[config.mk]
export PLATFORM = ihp-sg13g2
export DESIGN_NAME = output_serializer_flat
export DESIGN_NICKNAME = d
export VERILOG_FILES = /design/src/rtl/output_serializer_if.sv /design/src/rtl/output_serializer.sv /design/src/flat_wrapper.sv
export SDC_FILE = /design/constraint.sdc
export NUM_CORES = 1
export LEC_CHECK = 0
export BUFFER_PORTS_ARGS = -buffer_cell sg13g2_buf_2
export CAP_MARGIN = 0
export CORE_ASPECT_RATIO = 0.9
export CORE_MARGIN = 17
export CORE_UTILIZATION = 35
export CTS_CLUSTER_SIZE = 4
export DETAILED_ROUTE_END_ITERATION = 16
export HOLD_SLACK_MARGIN = 0.15
export PLACE_DENSITY = 0.6
export SYNTH_ARGS = -nofsm -noshare
export SYNTH_HDL_FRONTEND = slang
export SYNTH_SLANG_ARGS = --single-unit
[constraint.sdc]
create_clock -name clk -period 1.33 [get_ports clk]
set_input_delay 0.0665 -clock clk [delete_from_list [all_inputs] [get_ports clk]]
set_output_delay 0.0665 -clock clk [all_outputs]
set_load 0.005 [all_outputs]
[src/rtl/output_serializer_if.sv]
// Byte-stream link between the serializer and the output pins.
// master drives the byte and its valid flag; slave returns ready.
interface output_serializer_if;
  logic [7:0] data_out;
  logic       data_valid;
  logic       data_ready;

  modport master (
    output data_out,
    output data_valid,
    input  data_ready
  );

  modport slave (
    input  data_out,
    input  data_valid,
    output data_ready
  );
endinterface

[src/rtl/output_serializer.sv]
// Transmit side of the array multiplier's byte stream.
// Grabs all result words in one cycle into a wide shift buffer, then shifts
// it out least-significant byte first over a valid/ready handshake.
// The frame ends with a one-cycle done pulse.
module output_serializer #(
  parameter int N_WORDS = 9,
  parameter int WORD_W  = 18
) (
  input  logic                        clk,
  input  logic                        reset,      // asynchronous, active low
  input  logic [N_WORDS*WORD_W-1:0]   result_in,
  input  logic                        load,
  output logic                        busy,
  output logic                        done,
  output_serializer_if.master         tx
);

  localparam int BPW       = (WORD_W + 7) / 8;
  localparam int SLOT_W    = BPW * 8;
  localparam int BUF_W     = N_WORDS * SLOT_W;
  localparam int LAST_BYTE = N_WORDS * BPW - 1;

  typedef enum logic {IDLE, SEND} state_t;

  state_t             state_q, state_d;
  logic [4:0]         idx_q, idx_d;
  logic [BUF_W-1:0]   buf_q, buf_d;
  logic               done_q, done_d;
  logic [BUF_W-1:0]   frame_img;

  // Each word sits in its own byte-aligned slot, zero-extended so the pad
  // bits of the top byte go out as 0 and byte order falls out of the layout.
  for (genvar gi = 0; gi < N_WORDS; gi++) begin : g_slot
    assign frame_img[gi*SLOT_W +: SLOT_W] = SLOT_W'(result_in[gi*WORD_W +: WORD_W]);
  end

  // Next-state logic: capture in IDLE, shift one byte per accepted transfer in SEND.
  always_comb begin
    state_d = state_q;
    idx_d   = idx_q;
    buf_d   = buf_q;
    done_d  = 1'b0;
    unique case (state_q)
      IDLE: begin
        if (load) begin
          state_d = SEND;
          idx_d   = 5'd0;
          buf_d   = frame_img;
        end
      end
      SEND: begin
        if (tx.data_ready) begin
          // Shifting in zeros leaves the buffer empty once the frame drains.
          buf_d = buf_q >> 8;
          if (idx_q == 5'(LAST_BYTE)) begin
            state_d = IDLE;
            idx_d   = 5'd0;
            done_d  = 1'b1;
          end else begin
            idx_d = idx_q + 5'd1;
          end
        end
      end
      default: state_d = IDLE;
    endcase
  end

  // State registers; reset aborts any frame in flight without a done pulse.
  always_ff @(posedge clk or negedge reset) begin
    if (!reset) begin
      state_q <= IDLE;
      idx_q   <= 5'd0;
      buf_q   <= '0;
      done_q  <= 1'b0;
    end else begin
      state_q <= state_d;
      idx_q   <= idx_d;
      buf_q   <= buf_d;
      done_q  <= done_d;
    end
  end

  // Outputs come straight from flops, so valid never depends on ready.
  assign tx.data_out   = buf_q[7:0];
  assign tx.data_valid = (state_q == SEND);
  assign busy          = (state_q == SEND);
  assign done          = done_q;

endmodule

[src/flat_wrapper.sv]
// flat-port wrapper written by rule: the top's interface ports become plain ports
module output_serializer_flat 
#(
  parameter int N_WORDS = 9,
  parameter int WORD_W  = 18
)
  (clk, reset, result_in, load, busy, done, tx_data_out, tx_data_valid, tx_data_ready);
  output_serializer_if tx_i ();
  input  logic clk;
  input  logic reset;
  input  logic [N_WORDS*WORD_W-1:0] result_in;
  input  logic load;
  output logic busy;
  output logic done;
  output wire logic [$bits(tx_i.data_out)-1:0] tx_data_out;
  output wire logic [$bits(tx_i.data_valid)-1:0] tx_data_valid;
  input wire logic [$bits(tx_i.data_ready)-1:0] tx_data_ready;
  assign tx_data_out = tx_i.data_out;
  assign tx_data_valid = tx_i.data_valid;
  assign tx_i.data_ready = tx_data_ready;
  output_serializer #(.N_WORDS(N_WORDS), .WORD_W(WORD_W)) u_core (.clk(clk), .reset(reset), .result_in(result_in), .load(load), .busy(busy), .done(done), .tx(tx_i));
endmodule
# Word level (Yosys, flattened, before mapping)
# Index checks and enable logic that the tools add are counted.
dict set report word_totals {
  in_bits 166
  output_inout_bits 11
  elab_cells 24
  ff_bits 223
}
dict set report op_classes {
  n_addsub 1
  n_reduce_logical 1
  bitwise 1
  mux 14
  n_eq_ne 3
}
# cell count
set ops {}
lappend ops {{$mux 216} 2}
lappend ops {{$pmux 216 s2} 1}
lappend ops {{$mux 5} 3}
lappend ops {{$pmux 5 s2} 1}
lappend ops {{$mux 1} 6}
lappend ops {{$add 5x1->5 const B} 1}
lappend ops {{$eq 5x5->1 const B} 1}
lappend ops {{$ne 2x2->1 const B} 2}
lappend ops {{$pmux 1 s2} 1}
lappend ops {{$reduce_and 2->1} 1}
lappend ops {{$not 1->1} 1}

# Logic depth before layout (Yosys ltp)
# Gate-level depths: netlist of the first run.
dict set report logic_depth {
  word_depth 4
  ltp_mapped 9
}

# Least setup slack after synthesis of the first run
# No wires, ideal clock.
dict set report synth_timing {
  path_kind {register to register}
  start {reg u_core.state_q (netlist: u_core.busy)}
  end {reg u_core.buf_q[1]}
  stages_incl_launch_ff 9
  required_time_ns 1.202
  arrival_ns 0.843
  setup_slack_ns 0.359
  path_buffers 5
  path_cell_list {dfrbpq_1 buf_8 and2_1 buf_4 nor2_2 buf_8 buf_8 buf_8 o21ai_1}
}
dict set report synth_via {
  elab_chain_cells 3
}
# element line_no
set synth_lines {}
lappend synth_lines {{start: declaration} output_serializer.sv:25} ;# state_t state_q, state_d;
lappend synth_lines {{start signal: assignment} output_serializer.sv:76} ;# state_q <= state_d;
lappend synth_lines {{$not 1->1} --}
lappend synth_lines {{$ne 2x2->1 (no line)} --}
lappend synth_lines {{$reduce_and 2->1 (no line)} --}
lappend synth_lines {{end signal: assignment} output_serializer.sv:78} ;# buf_q <= buf_d;
lappend synth_lines {{end: declaration} output_serializer.sv:27} ;# logic [BUF_W-1:0] buf_q, buf_d;
# Several ways; a longest one is shown, not always the timed one.
# A chain may end at the register's enable or synchronous reset.

# Worst setup path in the final report of the first run
dict set report layout_timing {
  start {reg u_core.state_q (netlist: u_core.busy)}
  end {reg u_core.buf_q[41]}
}
# The elaborated chain is that of the path after synthesis.

==> results by group, run 1 <==
Run status
  • Status: finished, final reports clean

Timing
  • Clock skew: 0.00573 ns
  • Final Hold Fails: 0
  • TNS Setup: 0 ns
  • RSZ-0062 raised after global routing: true
  • Max Clk Rate: 830 MHz
  • Max Slew Vio Count: 0
  • Final Critical Period: approximately 1.2 ns
  • Slew @ Worst Pin: 0.239 ns
  • Tcrit/Tclk final: 0.906
  • Max transition margin: 0.905
  • # setup viols final: 0
  • Max-fanout violation count: 0

Floorplanning
  • Chip Width: 276 um
  • Core Box Area: 52,000 um^2
  • Initial Util: 0.354
  • Tap cell count: 0
  • Die area: a little under 70,000 um^2
  • Core Rows: 57
  • Chip height: 252 um
  • I/O Pins: 177

Detailed routing
  • Via count: 8,857
  • Post-DR wirelength/cell: 25.0 um
  • Via density: 5.65
  • Initial detailed-routing violation count: 331
  • Detailed Routing Iterations Pass 1: 4
  • DRC viols: 0
  • DRT Wirelength: 39,200 um
  • Antenna Nets Post-Route: 0

CTS
  • Clk root buf: buf_8
  • CTS tree: done
  • Clock transition at path regs: 0.02 ns
  • Clk buf depth: 3
  • Clock latency on the worst-skew pair: ~0.32 ns
  • Number of CTS-inserted buffers: 64
  • H-tree depth: 3
  • Clock sinks: ~220

Global route
  • Grt total ovfl: 0
  • Pin count of the biggest net entering global routing: 9
  • Initial antenna violation count: 0
  • Total GRT Usage: 0.0744
  • Vias in the first global route: 9,518
  • Global-route wire length before repair: ~62,000 um

Logic synthesis
  • Syn Area/Cell: 17.2 um^2
  • Synth top cells by count: 217 x dfrbpq_1, 158 x a21oi_1, 158 x nand2_1, 158 x o21ai_1, 156 x nor2b_1
  • Count leader, synth: dfrbpq_1
  • Count of warnings emitted by yosys: 1
  • Synth cell types: 21
  • Synthesized flop and latch total: 217
  • Top-area cell type share of the netlist area: 0.577
  • Area contributors post-synth: dfrbpq_1 58%, a21oi_1 7.8%, o21ai_1 7.8%
  • Ys flop type: dfrbpq_1
  • Post-Syn Instances: 1,071
  • Synth Net Count: 1,237
  • Post-synthesis sequential area ratio: 0.577
  • Synth Cell Area: 18,400 um^2
  • Cell accounting for the most synthesized area: dfrbpq_1

Place
  • Port bufs: 176
  • Post-DP HPWL: 28,000 um
  • RePlAce Congestion: roughly 0.53
  • Placed insts: 1,335
  • Area post-placement: 20,200 um^2

Worst setup path
  • R2R Setup Slk: 0.12 ns
  • Crit. End Element: flop
  • Worst reg2reg endpoint: u_core.buf_q[41]
  • Reg2reg start: u_core.busy
  • CP Class: flop to flop
  • Worst R2R Path Depth: 6
  • Crit path DAT: 1.39 ns
  • Critical Path Start: u_core.busy
  • CP Capture Point: u_core.buf_q[41]
  • Setup crit start kind: flop
  • Worst EP required: 1.51 ns
  • Critical Path Fanout Max: 8

Final layout
  • Final nets: 1,732
  • Fin cells: 1,567
  • Share of cells above drive strength 1: 0.183
  • Antenna diodes: 0
  • Area growth syn-to-layout: 39.5%
  • Post-route cell area: around 26,000 um^2
  • Filler Cell Count: 2,862
  • Final Util: 0.494

Power and ir drop
  • Power Total: 21,500 uW
  • Maximum VDD drop: 11.2 mV
  • Leak: 1.88 uW
  • Power Dens Cells: 838 nW/um^2

Job
  • Max cap viols: 0

Min path
  • Hold_sp: u_core.buf_q[96]
  • Hold crit path type: flop to flop
report_power, final:
part           internal, uW  switching [uW]
Clock                  6550            2480
Sequential            10300             388
Combinational          1010             841
Total                 17800            3710
worst max-delay path, cell delays in order (launching register included):
cell	delay [ns]
dfrbpq_1	0.20
buf_2	0.16
buf_1	0.17
buf_1	0.19
buf_2	0.15
a21oi_1	0.07
o21ai_1	0.12
flip-flops by register name, summed over array words and instances, names as in the netlist:
name,flops
u_core.buf_q,210
u_core.idx_q,5
u_core.busy,1
u_core.done,1
cell type report:
class | instances | area (um^2) | area share
clock inverter | 2 | 12.7 | 0.000494
clock buffer | 65 | 2750 | 0.107
sequential | 217 | 10600 | 0.414
timing repair buffer | 524 | 5800 | 0.226
multi-input combinational | 701 | 6190 | 0.241
inverter | 58 | 316 | 0.0123
cell families after synthesis:
kind of cell / Yosys count / share of synthesized area
XOR/XNOR: 1 / 0.000788
flip-flops: 217 / 0.577
AND/OR/NAND/NOR: 328 / 0.146
buffers and inverters: 153 / 0.0873
AO/OA/AOI/OAI: 372 / 0.189
routing by layer:
metal | routed length (um) | track usage
Metal4 | 349 | 0.000318
Metal2 | 20500 | 0.178
Metal5 | 0 | 0
Metal3 | 18400 | 0.126
worst min-delay path by stage:
stage / to / slack, ns / cells past startpoint
floorplan: u_core.buf_q[0] / 0.16 / 0
global placement: u_core.busy / 0.26 / 3
detailed placement: u_core.busy / 0.25 / 3
CTS: u_core.buf_q[205] / 0.27 / 4
global route: u_core.buf_q[204] / 0.28 / 4
finish: u_core.buf_q[96] / 0.28 / 2
placed cells by master, fill, tap and decap left out, types with 2 or more instances in the layout:
cell type	netlist	routed
buf_4	11	2
a21oi_1	158	158
nand2_1	158	158
dlygate4sd3_1	0	165
buf_8	29	13
inv_1	58	59
nand3b_1	2	2
buf_2	7	213
nor2_1	4	4
buf_16	1	57
nor2b_1	156	156
dfrbpq_1	217	217
o21ai_1	158	158
a22oi_1	56	56
nand3_1	2	2
buf_1	47	139
nand4_1	2	2
repair_timing:
| action | CTS | global route |
|---|---|---|
| gates resized for setup | 0 | 17 |
| setup buffers | 0 | 0 |
| setup endpoints to repair | 0 | 48 |
| endpoints found under the hold margin | 169 | 0 |
| hold buffers | 165 | 0 |
metrics by stage:
stage	setup WS, ns	hold WS [ns]
after floorplan	0.359	0.164
after global placement	0.118	0.256
after detailed placement	0.0619	0.248
after CTS	0.0485	0.274
after global routing	-0.00197	0.279
final	0.125	0.279
Power figures use the tool's default switching activity.
==> inputs of run 2 (changes only) <==
==> constraint.sdc (replaced) <==
create_clock -name clk -period 1.33 [get_ports clk]
set_input_delay 0.1995 -clock clk [delete_from_list [all_inputs] [get_ports clk]]
set_output_delay 0.1995 -clock clk [all_outputs]
set_load 0.005 [all_outputs]
==> run 2 against run 1 <==
Wire length decreased by 0.49%. Setup slack improved by 0.0038 ns. Total power about the same. Critical path depth decreased by 1. Cell area decreased by 0.40%. Critical endpoint is now busy.
==> results by group, run 2 (same netlist as run 1, synthesis figures left out) <==
CTS
  • Clock transition at path regs: 0.02 ns (about the same)
  • Clock latency on the worst-skew pair: 0.32 ns (about the same)
  • Clk buf depth: 3 (unchanged)
  • CTS tree: done
  • Clock sinks: 217 (unchanged)
  • Number of CTS-inserted buffers: 64 (unchanged)
  • Clk root buf: buf_8
  • H-tree depth: 3 (unchanged)

Power and ir drop
  • Clock network power share: 0.419 (about the same)
  • Pint: 17,800 uW (about the same)
  • Sw Share: 0.172 (-0.000180)
  • Sw Pwr: 3710 uW (about the same)
  • Comb pwr share: 0.086 (about the same)
  • Sequential power share: 0.494 (about the same)
  • Maximum VDD drop: 26.0 mV (+130%)
  • Leak: 1.88 uW (+0.23%)
  • Power Dens Cells: 842 nW/um^2 (+0.43%)

Worst setup path
  • Most frequent CP cell: buf_8
  • Critical Path Fanout Max: 8 (unchanged)
  • Slowest-stage cell, CP: dfrbpq_2
  • CP Class: flop to output pin
  • Setup crit start kind: flop
  • Crit. End Element: output pin
  • Worst path max stage delay: 0.21 ns (about the same)
  • Worst EP required: 1.13 ns (-0.38 ns)
  • Crit path DAT: 1.00 ns (-0.39 ns)
  • Critical path cell sequence: buf_8 > buf_8 > buf_2 > buf_8 > buf_2

Timing
  • Max Slew Vio Count: 0 (unchanged)
  • Final Hold Fails: 0 (unchanged)
  • # setup viols final: 0 (unchanged)
  • Tcrit/Tclk final: 0.903 (-0.00286)
  • RSZ-0062 raised after global routing: false
  • Clock skew: 0.00552 ns (-0.000216 ns)
  • Max-fanout violation count: 0 (unchanged)
  • Slew @ Worst Pin: 0.237 ns (-0.00192 ns)
  • TNS Setup: 0 ns (unchanged)
  • Final Critical Period: 1.20 ns (-0.00381 ns)
  • Max Clk Rate: 832 MHz (+0.32%)
  • Max transition margin: 0.906 (about the same)

Detailed routing
  • Via count: 8,686 (-1.9%)
  • Detailed Routing Iterations Pass 1: 4 (unchanged)
  • Initial detailed-routing violation count: 284 (-14%)
  • Antenna Nets Post-Route: 0 (unchanged)
  • DRT Wirelength: 39,000 um (-0.49%)
  • Post-DR wirelength/cell: 25.2 um (+0.67%)
  • Via density: 5.61 (-0.79%)
  • DRC viols: 0 (unchanged)

Place
  • Placed insts: 1,337 (+0.15%)
  • Port bufs: 176 (unchanged)
  • Post-DP HPWL: 28,600 um (+1.9%)
  • RePlAce Congestion: 0.527 (+0.11%)

Final layout
  • Commonest non-fill, non-tap cell in the layout: dfrbpq_1
  • Antenna diodes: 0 (unchanged)
  • Sequential cell area: 10,600 um^2 (about the same)
  • Most frequent cells in the layout: 216 x dfrbpq_1, 209 x buf_2, 158 x nand2_1, 158 x a21oi_1, 158 x o21ai_1
  • Multi-input logic area: 6190 um^2 (about the same)
  • Final Util: 0.492 (-0.00195)
  • Top flop regs: u_core.buf_q (210), u_core.idx_q (5)
  • Final nets: 1,714 (-1.0%)
  • Fin cells: 1,549 (-1.1%)
  • Area growth syn-to-layout: 38.9%
  • Register bank with the most flops: u_core.buf_q
  • Share of cells above drive strength 1: 0.192 (+0.00923)
  • Filler Cell Count: 2,875 (+0.45%)
  • Max reg flops: 210 (unchanged)

Global route
  • Grt total ovfl: 0 (unchanged)
  • Global-route wire length before repair: 60,900 um (-1.3%)
  • Initial antenna violation count: 0 (unchanged)
  • Total GRT Usage: 0.0737 (-0.000719)
  • Pin count of the biggest net entering global routing: 9 (unchanged)
  • Vias in the first global route: 9,390 (-1.3%)

Run status
  • Status: finished, final reports clean

Floorplanning
  • Chip height: 252 um (unchanged)
  • Chip Width: 276 um (unchanged)
  • Core Box Area: 52,000 um^2 (unchanged)
  • Initial Util: 0.354 (unchanged)
  • Die area: 69,400 um^2 (unchanged)
  • Core Rows: 57 (unchanged)
  • Tap cell count: 0 (unchanged)
  • I/O Pins: 177 (unchanged)

Min path
  • Hold crit path type: input port to flop

Job
  • Max cap viols: 0 (unchanged)
-- run 2: changes by cell type in the layout (fill, tap and decap cells not counted) --
cell           change
dfrbpq_1           -1
dfrbpq_2           +1
buf_2              -4
dlygate4sd3_1     -21
nor2b_2            +1
buf_4              -1
buf_8             +14
nor2b_1            -1
buf_1              -6
-- run 2: timing repair --
| item | in CTS | in global routing |
|---|---|---|
| gates resized for setup | 2 | 5 |
| setup buffers | 0 | 1 |
| hold endpoints to repair | 143 | 1 |
| hold buffers | 143 | 1 |
| setup endpoints to repair | 2 | 44 |
| pin swaps | 0 | 1 |
-- run 2: area by class of cell --
class,count,share of cell area
sequential,217,0.415
multi-input combinational,701,0.242
timing repair buffer,506,0.223
clock buffer,65,0.108
inverter,58,0.0123
clock inverter,2,0.000496
-- run 2: power groups by stage --
stage	Combinational (uW)	Clock [uW]	Sequential (uW)
3_3_place_gp	1560	0	10700
5_1_grt	2080	9410	10700
3_5_place_dp	1600	0	10700
6_report	1860	9040	10700
4_1_cts	1860	9130	10700
2_1_floorplan	1120	0	10600
-- run 2: worst max-delay path, delay by kind of cell (launching register included) --
family	cells	cell delay, ns
buffers and inverters	5	0.47
DFF	1	0.21
-- run 2: through the flow --
step                      worst slack, ns  hold WS [ns]  power, uW  cell area [um^2]
after floorplan                     0.359         0.260      11700             18400
after global placement             0.0619         0.272      12300             20400
after detailed placement           0.0477         0.276      12300             20400
after CTS                         0.00496         0.153      21700             25500
after global routing               0.0473         0.150      22200             25600
final                               0.129         0.167      21600             25600
-- run 2: path summary, 6_finish.rpt --
check                                  start           endpoint  slack, ns  cells after the start
max                              u_core.busy               busy       0.13                      5
min                            result_in[41]   u_core.buf_q[53]       0.17                      4
max reg2reg                      u_core.busy  u_core.buf_q[197]       0.16                      6
min reg2reg                u_core.buf_q[179]  u_core.buf_q[179]       0.28                      2
max in group asynchronous              reset  u_core.buf_q[194]       0.67                      3
min in group asynchronous              reset  u_core.buf_q[200]       0.33                      2
-- run 2: layer usage --
layer	vias to the layer above	global-route usage	wire, um
Metal2	3923	0.173	20300
Metal1	4722	-	-
Metal4	0	0	187
Metal5	-	0	0
Metal3	41	0.127	18600
